## src/rtl/alu2_issue_seq.sv

```systemverilog
// Command sequencer in front of the 8-bit slice ALU: owns the register file and
// flags, sequences LOAD/ARM/STROBE/WAIT, and writes results back.
module alu2_issue_seq #(
  parameter  int unsigned NREGS   = 4,
  parameter  int unsigned TIMEOUT = 15,
  localparam int unsigned AW      = $clog2(NREGS)
) (
  input  logic          aclk,
  input  logic          aresetn,
  input  logic          cmd_valid,
  output logic          cmd_ready,
  input  logic [2:0]    cmd_opcode,
  input  logic [AW-1:0] cmd_dst,
  input  logic [AW-1:0] cmd_src0,
  input  logic [AW-1:0] cmd_src1,
  input  logic          host_we,
  input  logic [AW-1:0] host_addr,
  input  logic [7:0]    host_wdata,
  output logic [7:0]    host_rdata,
  input  logic          err_clr,
  output logic          done_valid,
  output logic          done_err,
  output logic          err_timeout,
  output logic          flag_c,
  output logic          flag_z,
  output logic          flag_s,
  output logic          alu_enable,
  output logic          alu_write,
  output logic          alu_strobe,
  output logic [2:0]    alu_opcode,
  output logic [7:0]    alu_operand0,
  output logic [7:0]    alu_operand1,
  output logic          alu_carry,
  input  logic [7:0]    alu_result,
  input  logic          alu_carry_in,
  input  logic          alu_zero,
  input  logic          alu_sign,
  input  logic          alu_ready
);

  localparam int unsigned CW     = $clog2(TIMEOUT + 1);
  localparam logic [2:0]  OP_NOP = 3'b000;

  typedef enum logic [2:0] {
    S_IDLE,
    S_LOAD,
    S_ARM,
    S_STROBE,
    S_WAIT,
    S_WB
  } state_t;

  state_t          r_state;
  state_t          w_next;
  logic            w_accept;
  logic            w_timeout;
  logic            w_wb_en;
  logic [1:0]      r_phase;
  logic [CW-1:0]   r_wait_cnt;
  logic            r_seen_busy;
  logic            r_nop;
  logic [AW-1:0]   r_dst;
  logic [7:0]      r_regs [NREGS];
  logic            r_flag_c;
  logic            r_flag_z;
  logic            r_flag_s;
  logic            r_err_timeout;
  logic            r_done_valid;
  logic            r_done_err;
  logic            r_alu_enable;
  logic            r_alu_write;
  logic            r_alu_strobe;
  logic [2:0]      r_alu_opcode;
  logic [7:0]      r_alu_operand0;
  logic [7:0]      r_alu_operand1;

  // State register
  always_ff @(posedge aclk or negedge aresetn) begin
    if (!aresetn) r_state <= S_IDLE;
    else          r_state <= w_next;
  end

  // Next-state decode; an ALU completion in the last WAIT cycle beats the timeout
  always_comb begin
    w_next    = r_state;
    w_accept  = 1'b0;
    w_timeout = 1'b0;
    w_wb_en   = 1'b0;
    case (r_state)
      S_IDLE: begin
        if (cmd_valid) begin
          w_accept = 1'b1;
          w_next   = (cmd_opcode == OP_NOP) ? S_WB : S_LOAD;
        end
      end
      S_LOAD:   if (r_phase == 2'd2) w_next = S_ARM;
      S_ARM:    if (r_phase == 2'd1) w_next = S_STROBE;
      S_STROBE: w_next = S_WAIT;
      S_WAIT: begin
        if (r_seen_busy && alu_ready) begin
          w_next = S_WB;
        end else if (r_wait_cnt == CW'(TIMEOUT - 1)) begin
          w_timeout = 1'b1;
          w_next    = S_IDLE;
        end
      end
      S_WB: begin
        w_wb_en = !r_nop;
        w_next  = S_IDLE;
      end
      default: w_next = S_IDLE;
    endcase
  end

  // Dwell counters and busy tracking
  always_ff @(posedge aclk or negedge aresetn) begin
    if (!aresetn) begin
      r_phase     <= 2'd0;
      r_wait_cnt  <= '0;
      r_seen_busy <= 1'b0;
    end else begin
      r_phase     <= (w_next != r_state) ? 2'd0 : r_phase + 2'd1;
      r_wait_cnt  <= (r_state == S_WAIT && w_next == S_WAIT) ? r_wait_cnt + CW'(1) : '0;
      if (r_state != S_WAIT) r_seen_busy <= 1'b0;
      else if (!alu_ready)   r_seen_busy <= 1'b1;
    end
  end

  // Command capture; the ALU-facing operand registers double as the capture
  always_ff @(posedge aclk or negedge aresetn) begin
    if (!aresetn) begin
      r_nop          <= 1'b0;
      r_dst          <= '0;
      r_alu_opcode   <= 3'd0;
      r_alu_operand0 <= 8'd0;
      r_alu_operand1 <= 8'd0;
    end else if (w_accept) begin
      r_nop <= (cmd_opcode == OP_NOP);
      r_dst <= cmd_dst;
      if (cmd_opcode != OP_NOP) begin
        r_alu_opcode   <= cmd_opcode;
        r_alu_operand0 <= r_regs[cmd_src0];
        r_alu_operand1 <= r_regs[cmd_src1];
      end
    end
  end

  // Register file; the later writeback assignment overrides a same-index host write
  always_ff @(posedge aclk or negedge aresetn) begin
    if (!aresetn) begin
      for (int unsigned i = 0; i < NREGS; i++) r_regs[i] <= 8'd0;
    end else begin
      if (host_we) r_regs[host_addr] <= host_wdata;
      if (w_wb_en) r_regs[r_dst]     <= alu_result;
    end
  end

  // Flags, completion and sticky error
  always_ff @(posedge aclk or negedge aresetn) begin
    if (!aresetn) begin
      r_flag_c      <= 1'b0;
      r_flag_z      <= 1'b0;
      r_flag_s      <= 1'b0;
      r_err_timeout <= 1'b0;
      r_done_valid  <= 1'b0;
      r_done_err    <= 1'b0;
    end else begin
      if (w_wb_en) begin
        r_flag_c <= alu_carry_in;
        r_flag_z <= alu_zero;
        r_flag_s <= alu_sign;
      end
      if (w_timeout)    r_err_timeout <= 1'b1;
      else if (err_clr) r_err_timeout <= 1'b0;
      r_done_valid <= (w_next == S_WB) || w_timeout;
      r_done_err   <= w_timeout;
    end
  end

  // ALU control strobes, registered from the upcoming state
  always_ff @(posedge aclk or negedge aresetn) begin
    if (!aresetn) begin
      r_alu_enable <= 1'b0;
      r_alu_write  <= 1'b0;
      r_alu_strobe <= 1'b0;
    end else begin
      r_alu_enable <= (w_next == S_LOAD) || (w_next == S_ARM) ||
                      (w_next == S_STROBE) || (w_next == S_WAIT);
      r_alu_write  <= (w_next == S_LOAD);
      r_alu_strobe <= (w_next == S_STROBE);
    end
  end

  assign cmd_ready    = (r_state == S_IDLE);
  assign host_rdata   = r_regs[host_addr];
  assign done_valid   = r_done_valid;
  assign done_err     = r_done_err;
  assign err_timeout  = r_err_timeout;
  assign flag_c       = r_flag_c;
  assign flag_z       = r_flag_z;
  assign flag_s       = r_flag_s;
  assign alu_enable   = r_alu_enable;
  assign alu_write    = r_alu_write;
  assign alu_strobe   = r_alu_strobe;
  assign alu_opcode   = r_alu_opcode;
  assign alu_operand0 = r_alu_operand0;
  assign alu_operand1 = r_alu_operand1;
  assign alu_carry    = r_flag_c;

endmodule

```

## config.mk

```make
export PLATFORM = asap7
export DESIGN_NAME = alu2_issue_seq
export DESIGN_NICKNAME = d
export VERILOG_FILES = /design/src/rtl/alu2_issue_seq.sv
export SDC_FILE = /design/constraint.sdc
export NUM_CORES = 1
export LEC_CHECK = 0
export BUFFER_PORTS_ARGS = -buffer_cell BUFx4_ASAP7_75t_R
export CAP_MARGIN = 20
export CORE_ASPECT_RATIO = 0.9
export CORE_UTILIZATION = 50
export CORNER = TC
export DETAILED_ROUTE_END_ITERATION = 7
export GPL_TIMING_DRIVEN = 0
export MAX_ROUTING_LAYER = M5
export PLACE_DENSITY = 0.74
export SYNTH_ARGS = -nofsm -noshare
export SYNTH_HDL_FRONTEND = slang
export SYNTH_SLANG_ARGS = --single-unit
```

## constraint.sdc

```tcl
# times in ps, capacitances in fF
create_clock -name aclk -period 675 [get_ports aclk]
set_input_delay 0 -clock aclk [delete_from_list [all_inputs] [get_ports aclk]]
set_output_delay 0 -clock aclk [all_outputs]
set_load 5 [all_outputs]
```

Yosys cells after proc, flatten, opt, wreduce, memory -nomap -nowiden
Cells that the tools add are included.
W data, S select, Z words.
{"block": "totals", "latch_bits": 0, "in_bits": 36, "output_inout_bits": 38, "wordCells": 100, "romBits": 0, "mem_bits_rw": 0, "memories": 0, "regBits": 73}
{"block": "op_classes", "div_mod_pow": 0, "bitwise_logic": 4, "order_cmp": 6, "muxes": 36, "shift": 0, "multipliers": 0, "reduce_logical": 14, "eq_ne": 16, "n_addsub": 2}
{"op": "$bwmux W32", "count": 2}
{"op": "$mux W32", "count": 2}
{"op": "$mux W8", "count": 8}
{"op": "$bmux W8 S2", "count": 3}
{"op": "$demux W8 S2", "count": 2}
{"op": "$mux W3", "count": 6}
{"op": "$pmux W3 S5", "count": 1}
{"op": "$eq A3 B2 Y1 const B", "count": 4}
{"op": "$eq A3 B3 Y1 const B", "count": 4}
{"op": "$ge A3 B3 Y1 const B", "count": 4}
{"op": "$not A2 Y3", "count": 4}
{"op": "$mux W1", "count": 10}
{"op": "$eq A3 B1 Y1 const B", "count": 2}
{"op": "$logic_not A3 Y1", "count": 2}
{"op": "$lt A3 B1 Y1 const B", "count": 2}
{"op": "$add A4 B1 Y4 const B", "count": 1}
{"op": "$eq A4 B4 Y1 const B", "count": 1}
{"op": "$logic_and A1 B1 Y1", "count": 4}
{"op": "$logic_or A1 B1 Y1", "count": 4}
{"op": "$mux W4", "count": 1}
{"op": "$ne A3 B3 Y1", "count": 1}
{"op": "$ne A3 B3 Y1 const B", "count": 1}
{"op": "$reduce_bool A3 Y1", "count": 1}
{"op": "$add A2 B1 Y2 const B", "count": 1}
{"op": "other kinds (7)", "count": 7}

Logic depth before layout (Yosys ltp)
Gate-level depths: netlist (run 1).
{"block": "depth", "word_depth": 9, "depth_mapped": 8, "depth_no_buf": 5}

Worst setup path before layout (run 1)
OpenSTA, ideal clock, no wires.
{"block": "synth_path", "path_kind": "reg2reg", "startpoint": "reg r_state[1]", "endpoint": "reg r_regs[10] (netlist bit)", "stages_incl_launch_ff": 8, "path_slack_ps": 399.1, "required_time_ps": 646.7, "setup_time_ps": 28.3, "arrival_time_ps": 247.5, "path_buffers": 2, "synth_period_minus_slack_ps": 275.9, "path_cell_list": "DFFASRHQNx1 -> BUFx6f -> INVx4 -> OR4x1 -> BUFx6f -> OR3x1 -> OA211x2 -> AOI21x1"}
{"block": "synth_via", "elab_chain_cells": 3}
{"item": "from (decl)", "line_no": "53", "rtl": "state_t r_state;"}
{"item": "from (signal assigned)", "line_no": "80", "rtl": "else r_state <= w_next;"}
{"item": "$eq A3 B3 Y1", "line_no": "89", "rtl": "case (r_state)"}
{"item": "$mux W1", "line_no": "89"}
{"item": "$mux W32", "line_no": "154", "rtl": "if (w_wb_en) r_regs[r_dst] <= alu_result;"}
{"item": "to (signal, indexed assignment)", "line_no": "153", "rtl": "if (host_we) r_regs[host_addr] <= host_wdata;"}
{"item": "to (signal, indexed assignment)", "line_no": "154"}
{"item": "to (decl)", "line_no": "63", "rtl": "logic [7:0] r_regs [NREGS];"}
Every way passes these cells.
A chain may end at the register's enable or synchronous reset.

Worst setup path after layout (run 1)
{"block": "layout_path", "startpoint": "reg r_state[0]", "endpoint": "reg r_regs[27] (netlist bit)"}
Same word-level chain as after synthesis.

==> flow_summary.json, run 1 <==
{
  "gp_congestion": 0.639,
  "drt-m2-wl_um": 577,
  "grt_pass1_vias": 4851,
  "die_h_um": 12.8,
  "worstPathRequired_ps": 734,
  "p_seq_share_pct": 33.4,
  "min_period_over_period_pct": 48.6,
  "finalHoldViolCount": 0,
  "clock_tree.buffer_depth": 2,
  "cts-root-buf": "BUFx4",
  "max_slew_margin_pct": 65.4,
  "drt_iter0_markers": 141,
  "grtUsagem2_pct": 24.9,
  "drtAntennaViolNets": 0,
  "ys_top_cells_by_area": "DFFASRHQNx1 (42%), OA211x2 (10%), NAND2x1 (8.7%)",
  "peakVddDrop_mv": 2.92,
  "arrival_ps": 387,
  "syn_inst": 486,
  "net-switching-power_w": 0.000295,
  "slew_violations": 0,
  "combPwrFrac_pct": 54.7,
  "synth_warnings": 1,
  "worst_pin_slew_ps": 111,
  "gr-usage-m4_pct": 2.16,
  "syn_to_final_growth_pct": 29.8,
  "wl_mm": 1.54,
  "ys_seq_area_share_pct": 42.4,
  "clkSinkCount": 73,
  "grt_pass1_wl_mm": 2.39,
  "num_vias": 5505,
  "min_period_ps": 328,
  "cts_setup_buffers": 0,
  "pwr-share-clk_pct": 11.8,
  "hold_path.class": "input port to flip-flop",
  "core-area_sq_um": 126,
  "end_kind": "flip-flop",
  "setup_tns_ps": 0,
  "firstDrtPassIters": 4,
  "rsz0062_at_grt": "no",
  "worst_setup_path_start_kind": "flip-flop",
  "grt_use_total_pct": 13.6,
  "ys_types": 32,
  "clock_latency_ps": 63,
  "drv_cap": 0,
  "critical_path_class": "flip-flop to flip-flop",
  "status": "complete, no violations",
  "drc_errors": 0,
  "ios": 74,
  "synth_top_area_share_pct": 42.4,
  "overflow": 0,
  "hpwl_mm": 1.12,
  "p_int_w": 0.000453,
  "synth_area_sq_um": 65.3,
  "rows": 39,
  "start_util_pct": 51.7,
  "io_buffers": 72,
  "cts_made_buffers": 9,
  "max_freq_ghz": 3.05,
  "p_leak_nw": 59.5,
  "dr_wl_m4_um": 173,
  "post_drt_via_cell_ratio": 6.97,
  "synth_seq_cells": 73,
  "p_per_area_nw_per_um2": 8830,
  "cts_tree": "built",
  "die_w_um": 14.0,
  "nets": 743,
  "avgSynthCellArea_sq_um": 0.134,
  "die_area_sq_um": 180,
  "grt_max_degree": 74,
  "h-tree-depth": 3,
  "p_sw_share_pct": 39.4,
  "use_m3_pct": 20.8,
  "n_fill_cell": 709,
  "skew_ps": 4.43,
  "clk_pin_slew_ps": 23,
  "reg2reg_slack_ps": 347,
  "grt-busiest-layer": "M2",
  "wl_per_cell_um": 1.95,
  "cp_max_fo": 10,
  "drive_gt1_share_pct": 42.4,
  "synth_top_area_cell": "DFFASRHQNx1",
  "finalSetupViolations": 0,
  "power_w": 0.000749,
  "wl_m3_um": 744,
  "num_antenna_cells": 0
}
==> kinds of logic after synthesis <==
kind of cell           count (synthesis)  share of synthesized area (%)
flip-flops                            73                           42.4
AND/OR/NAND/NOR                      144                           19.8
AO/OA/AOI/OAI                        161                           28.0
XOR/XNOR                               4                          0.983
buffers and inverters                103                           8.71
other                                  1                         0.0670
==> flip-flops by register name, indices dropped and copies added (netlist names), 2 cells and up <==
register and cells:
r_regs 32, alu_operand0 8, alu_operand1 8, r_wait_cnt 4, alu_opcode 3, r_state 3
r_dst 2, r_phase 2
==> synth_stat cells <==
master       count
INVx1           71
DFFASRHQNx1     73
OR2x2            9
INVx2            1
NOR3x1           3
AOI221x1         1
AO21x1          20
OAI21x1          9
OA21x2          35
OAI22x1          1
AND4x1           1
AND3x1          10
INVx4            1
OR3x2            1
XOR2x2           3
XNOR2x2          1
TIEHIx1          1
AND5x1           2
BUFx2           21
OR3x1           21
OR4x1            3
AOI21x1         16
BUFx3            7
AO21x2           1
AO22x1           2
AO221x1         16
OA211x2         58
NOR2x1          21
NAND2x1         65
BUFx6f           2
AO32x1           2
AND2x2           8
==> power groups by stage <==
| stage | combinational, W | sequential, W | clock, W |
|---|---|---|---|
| after floorplan | 0.000302 | 0.000243 | 0 |
| after global placement | 0.000384 | 0.000251 | 0 |
| after detailed placement | 0.000389 | 0.000253 | 0 |
| after CTS | 0.000408 | 0.000249 | 0.0000891 |
| after global routing | 0.000427 | 0.000253 | 0.0000933 |
| final | 0.000410 | 0.000250 | 0.0000884 |
==> metal layers <==
metal | share of wire (%) | vias up
M7 | 0 | -
M6 | 0 | 0
M5 | 3.0 | 0
M4 | 11 | 53
M3 | 48 | 436
M2 | 37 | 2981
M1 | - | 2035
==> worst max-delay path: stages, from the launching register on <==
cell	delay (ps)
DFFASRHQNx1	70
BUFx3	35
INVx1	18
AND5x1	66
BUFx2	45
NAND2x1	33
OA21x2	34
BUFx2	19
==> path summary, 6_finish.rpt <==
kind,to,startpoint,cells after the start
worst max-delay path,r_regs[27],r_state[0],7
worst min-delay path,r_regs[28],host_wdata[4],4
worst max register to register,r_regs[27],r_state[0],7
worst min register to register,alu_opcode[0],alu_opcode[0],2
max in group asynchronous,alu_operand1[7],aresetn,5
min in group asynchronous,r_regs[29],aresetn,5
==> final cells by class <==
| cell class | instances | area (sq um) | area share (%) |
|---|---|---|---|
| tie cells | 73 | 3.19 | 3.77 |
| plain buffers | 30 | 2.43 | 2.87 |
| flip-flops and latches | 73 | 27.7 | 32.7 |
| clock inverters | 1 | 0.0875 | 0.103 |
| multi-input cells | 309 | 31.9 | 37.6 |
| repair buffers | 138 | 12.3 | 14.5 |
| inverters | 73 | 3.25 | 3.84 |
| clock buffers | 15 | 1.69 | 2.00 |
| well taps | 78 | 2.27 | 2.68 |
==> placed cells by master, fill, tap and decap left out, drive strengths merged, types with 2 or more instances in the layout <==
cell and n:
OA21 35, OAI21 9, AOI21 16, BUF 183, AND3 10, AND2 8
OR4 3, OR2 9, OR3 22, TIEHI 73, AO221 16, AND5 2
NOR3 3, NOR2 21, XOR2 3, OA211 58, AO22 2, AO32 2
INV 74, AO21 21, NAND2 65, DFFASRHQN 73
==> stage by stage <==
step           hold slack, ps  utilization (%)  instances  instance area (sq um)  setup slack, ps
2_1_floorplan           -21.2                -        558                   68.4              399
3_3_place_gp             32.3             61.8        708                   78.0              373
3_5_place_dp             32.7             61.8        708                   78.0              370
4_1_cts                 0.643             67.0        787                   84.5              355
5_1_grt                 0.597             67.1        790                   84.7              341
6_report                 3.62             67.1        790                   84.7              347
==> timing repair <==
item,4_1_cts,5_1_grt
hold endpoints to repair,118,4
hold buffers,63,3
setup endpoints to repair,0,0
No activity file was read; power rests on OpenSTA's default activity.
==> inputs of run 2 (changes only) <==
Settings changed: PLACE_DENSITY 0.74 to 0.76.
Clock period 675 ps to 290 ps, I/O delays scaled along.
==> flow_summary.json, run 2 (synthesis results as in run 1) <==
{
  "grt_use_total_pct": 13.7,
  "worst_slack_ps": 7.46,
  "die_h_um": 12.8,
  "worstRegToRegCells": 6,
  "p_seq_share_pct": 33.3,
  "layout_common_cells": "BUFx2 (96), BUFx4 (81), DFFASRHQNx1 (73), TIEHIx1 (73), INVx1 (71)",
  "post-route-util_pct": 68.4,
  "syn_to_final_growth_pct": 32.3,
  "wl_per_cell_um": 1.91,
  "hold_ws_ps": 3.92,
  "largest_register": "r_regs",
  "wl_mm": 1.54,
  "cts_made_buffers": 9,
  "p_per_area_nw_per_um2": 20300,
  "io_buffers": 72,
  "crit_chain": "BUFx3 -> OR4x1 -> BUFx6f -> OR3x2 -> OA211x2 -> AOI21x1",
  "slew_violations": 0,
  "drt_iter0_markers": 166,
  "pwr-share-clk_pct": 11.8,
  "gp_congestion": 0.628,
  "clk_pin_slew_ps": 23,
  "p_int_w": 0.00106,
  "final_common_cell": "BUFx2",
  "min_period_ps": 283,
  "clkSinkCount": 73,
  "start_util_pct": 51.7,
  "arrival_ps": 327,
  "drc_errors": 0,
  "drv_cap": 0,
  "num_antenna_cells": 0,
  "overflow": 0,
  "cts_tree": "built",
  "crit_slowest_cell": "DFFASRHQNx1",
  "drive_gt1_share_pct": 44.1,
  "grt_max_degree": 74,
  "p_sw_share_pct": 39.5,
  "combPwrFrac_pct": 55.0,
  "grt_pass1_wl_mm": 2.44,
  "power_w": 0.00175,
  "cts-root-buf": "BUFx4",
  "finalHoldViolCount": 0,
  "nets": 758,
  "worstPathRequired_ps": 335,
  "h-tree-depth": 3,
  "cp_max_fo": 8,
  "critical_path_class": "flip-flop to flip-flop",
  "cpPeakStageDelay_ps": 72,
  "hold_depth": 5,
  "rows": 39,
  "max_freq_ghz": 3.54,
  "die_w_um": 14.0,
  "worst_setup_path_start_kind": "flip-flop",
  "die_area_sq_um": 180,
  "p_leak_nw": 61.8,
  "hold_path.class": "input port to flip-flop",
  "skew_ps": 4.67,
  "worst_pin_slew_ps": 124,
  "max_slew_margin_pct": 61.3,
  "grt_pass1_vias": 5010,
  "firstDrtPassIters": 4,
  "drtAntennaViolNets": 0,
  "peakVddDrop_mv": 6.25,
  "num_vias": 5480,
  "largest_register_ffs": 32,
  "core-area_sq_um": 126,
  "status": "complete, no violations",
  "clock_latency_ps": 64,
  "place_ws_ps": -16.6,
  "hpwl_mm": 1.11,
  "rsz0062_at_grt": "no",
  "clock_tree.buffer_depth": 2,
  "end_kind": "flip-flop",
  "min_period_over_period_pct": 97.4,
  "finalSetupViolations": 0,
  "net-switching-power_w": 0.000691,
  "post_drt_via_cell_ratio": 6.82,
  "ios": 74
}
## run 2: cell count changes in the layout (fill, tap and decap cells not counted), sizes merged
cell and delta:
BUF +14
## run 2: final timing paths
path                                  to           from  slack (ps)
setup / recovery              r_regs[12]     r_state[0]           7
hold / removal                r_regs[10]  host_wdata[2]           4
setup reg to reg              r_regs[12]     r_state[0]           7
hold reg to reg            alu_opcode[2]  alu_opcode[2]          69
max in group asynchronous       done_err        aresetn         237
min in group asynchronous     r_regs[20]        aresetn           7
## run 2: stage by stage
stage                     setup TNS (ps)  cells  cell area, sq um
after global routing                   0    804              86.3
after floorplan                        0    558              68.4
final                                  0    804              86.3
after CTS                              0    786              84.7
after detailed placement            -173    708              78.0
after global placement              -128    708              78.0
## run 2: cell type report
class                           instances  area [sq um]
Fill cell                             667          39.9
Multi-Input combinational cell        309          32.2
Sequential cell                        73          27.7
Timing Repair Buffer                  153          13.5
Inverter                               73          3.25
Tie cell                               73          3.19
Buffer                                 30          2.54
Tap cell                               78          2.27
Clock buffer                           14          1.65
Clock inverter                          1        0.0875
## run 2: repair_timing
action                     4_1_cts  5_1_grt
pin swaps                        0        5
hold buffers                    63       12
setup buffers                    0        6
hold endpoints to repair       118       13
setup endpoints to repair       25       32
## run 2: power groups by stage
stage               combinational, W  clock (W)  sequential, W
finish                      0.000963   0.000206       0.000582
global route                 0.00100   0.000219       0.000589
CTS                         0.000940   0.000209       0.000578
detailed placement          0.000907          0       0.000586
global placement            0.000894          0       0.000584
floorplan                   0.000703          0       0.000566
## run 2: per-layer routing
metal  global-route usage [%]  vias to the layer above  wire (um)
M1                          -                     2064          -
M2                       25.1                     3002        579
M3                       20.5                      365        747
M4                       3.16                       49        164
M5                       2.89                        0         44
M6                          -                        0          0
M7                          -                        -          0
## run 2: worst max-delay path: cells and delay by family, from the launching register on
| kind | cells | cell delay, ps |
|---|---|---|
| AOI/OAI and AO/OA | 2 | 58 |
| buffers and inverters | 2 | 48 |
| DFF | 1 | 72 |
| and+or+nand+nor | 2 | 84 |
==> inputs of run 3 (changes only) <==
Clock period 290 ps to 251 ps, I/O delays scaled along.
==> flow_summary.json, run 3 (synthesis results as in run 1) <==
{
  "rsz0062_at_grt": "yes",
  "gp_congestion": 0.636,
  "arrival_ps": 305,
  "finalSetupViolations": 14,
  "drc_errors": 0,
  "drive_gt1_share_pct": 46.0,
  "clk_pin_slew_ps": 23,
  "placed_cells": 708,
  "worstPathRequired_ps": 297,
  "p_leak_nw": 65.5,
  "dr_wl_m4_um": 194,
  "clock_tree.buffer_depth": 2,
  "worst_setup_path_start_kind": "flip-flop",
  "peakVddDrop_mv": 7.54,
  "placed_area_sq_um": 78.1,
  "post_drt_via_cell_ratio": 6.87,
  "cp_top_family": "simple AND/OR/NAND/NOR gates",
  "syn_to_final_growth_pct": 35.6,
  "wl_m3_um": 756,
  "firstDrtPassIters": 4,
  "start_util_pct": 51.7,
  "min_period_ps": 259,
  "max_slew_margin_pct": 50.7,
  "finalHoldViolCount": 0,
  "final_common_cell": "BUFx2",
  "crit_slowest_cell": "DFFASRHQNx1",
  "rows": 39,
  "die_h_um": 12.8,
  "die_area_sq_um": 180,
  "grt_pass1_wl_mm": 2.38,
  "clkSinkCount": 73,
  "violations": "negative setup slack",
  "ios": 74,
  "cts_tree": "built",
  "cp_max_fo": 8,
  "grt_max_degree": 74,
  "crit_chain": "BUFx3 -> OR4x1 -> OR3x2 -> OA211x2 -> AOI21x1",
  "power_w": 0.00209,
  "grt_pass1_vias": 4902,
  "critPathBufInv": 1,
  "cpPeakStageDelay_ps": 64,
  "critical_path_class": "flip-flop to flip-flop",
  "instances_no_fill": 819,
  "final_area_sq_um": 88.5,
  "hpwl_mm": 1.11,
  "status": "finished, violations left",
  "wl_per_cell_um": 1.92,
  "num_antenna_cells": 0,
  "drt_iter0_markers": 186,
  "cts_made_buffers": 9,
  "largest_register_ffs": 32,
  "slew_violations": 0,
  "drv_cap": 0,
  "n_fill_cell": 653,
  "io_buffers": 72,
  "worst_slack_ps": -7.74,
  "max_freq_ghz": 3.86,
  "end_kind": "flip-flop",
  "worst_pin_slew_ps": 158,
  "overflow": 0,
  "setup_tns_ps": -63.7,
  "p_per_area_nw_per_um2": 23600,
  "hold_path.class": "input port to flip-flop",
  "nets": 772,
  "drtAntennaViolNets": 0,
  "drt-m2-wl_um": 566,
  "wl_mm": 1.57,
  "grt_use_total_pct": 13.5,
  "num_vias": 5630,
  "die_w_um": 14.0,
  "clock_latency_ps": 64,
  "min_period_over_period_pct": 103,
  "largest_register": "r_regs",
  "cts-root-buf": "BUFx4",
  "h-tree-depth": 3,
  "layout_common_cells": "BUFx2 (93), BUFx4 (81), DFFASRHQNx1 (73), TIEHIx1 (73), INVx1 (68)",
  "hold_ws_ps": 2.72,
  "skew_ps": 3.98,
  "core-area_sq_um": 126
}
run 3: cell count changes in the layout (fill, tap and decap cells not counted), sizes merged:
cell	previous run	this run
AND5	2	3
BUF	197	211
run 3: tightest hold or removal path: cells and delay by family:
family	cells	cell delay, ps
buffers and inverters	4	73
AO/OA/AOI/OAI	1	9
run 3: repair_timing:
action / 4_1_cts / 5_1_grt
endpoints found under the setup margin: 46 / 56
hold endpoints to repair: 116 / 13
setup buffers: 14 / 10
hold buffers: 62 / 11
pin swaps: 9 / 8
cloned: 0 / 2
run 3: report_power, final:
part | switching (W) | internal, W | total [W] | leakage, nW
logic | 0.000579 | 0.000605 | 0.00118 | 50.8
registers | 0.000125 | 0.000542 | 0.000666 | 12.5
clock network | 0.000118 | 0.000124 | 0.000242 | 2.21
total | 0.000822 | 0.00127 | 0.00209 | 65.5
run 3: metal layers:
layer  vias up  global-route usage [%]  part of all wire [%]
M1        2097                       -                     -
M6           0                       -                     0
M4          60                    2.74                    12
M3         445                    20.0                    48
M2        3028                    24.7                    36
M7           -                       -                     0
M5           0                    3.51                   3.3
run 3: path summary, 6_finish.rpt:
kind | to | depth (start not counted) | slack (ps) | from
min in group asynchronous | r_regs[25] | 5 | 3 | aresetn
worst min register to register | alu_opcode[0] | 2 | 70 | alu_opcode[0]
worst max-delay path | r_regs[4] | 5 | -8 | r_state[0]
worst max register to register | r_regs[4] | 5 | -8 | r_state[0]
worst min-delay path | r_regs[15] | 5 | 3 | alu_result[7]
max in group asynchronous | alu_operand0[5] | 5 | 187 | aresetn
run 3: final cells by class:
| type | instances | area [sq um] | area share (%) |
|---|---|---|---|
| Clock inverter | 1 | 0.0729 | 0.0824 |
| Timing Repair Buffer | 169 | 15.3 | 17.2 |
| Tie cell | 73 | 3.19 | 3.61 |
| Multi-Input combinational cell | 310 | 32.7 | 36.9 |
| Sequential cell | 73 | 27.7 | 31.3 |
| Clock buffer | 15 | 1.72 | 1.94 |
| Tap cell | 78 | 2.27 | 2.57 |
| Buffer | 27 | 2.30 | 2.60 |
| Inverter | 73 | 3.35 | 3.79 |
run 3: per-stage QoR:
stage	setup WS, ps	utilization, %
after global placement	-41.5	61.9
after floorplan	-16.1	-
after CTS	-20.6	68.5
final	-7.74	70.1
after global routing	-12.1	70.1
after detailed placement	-44.8	61.9
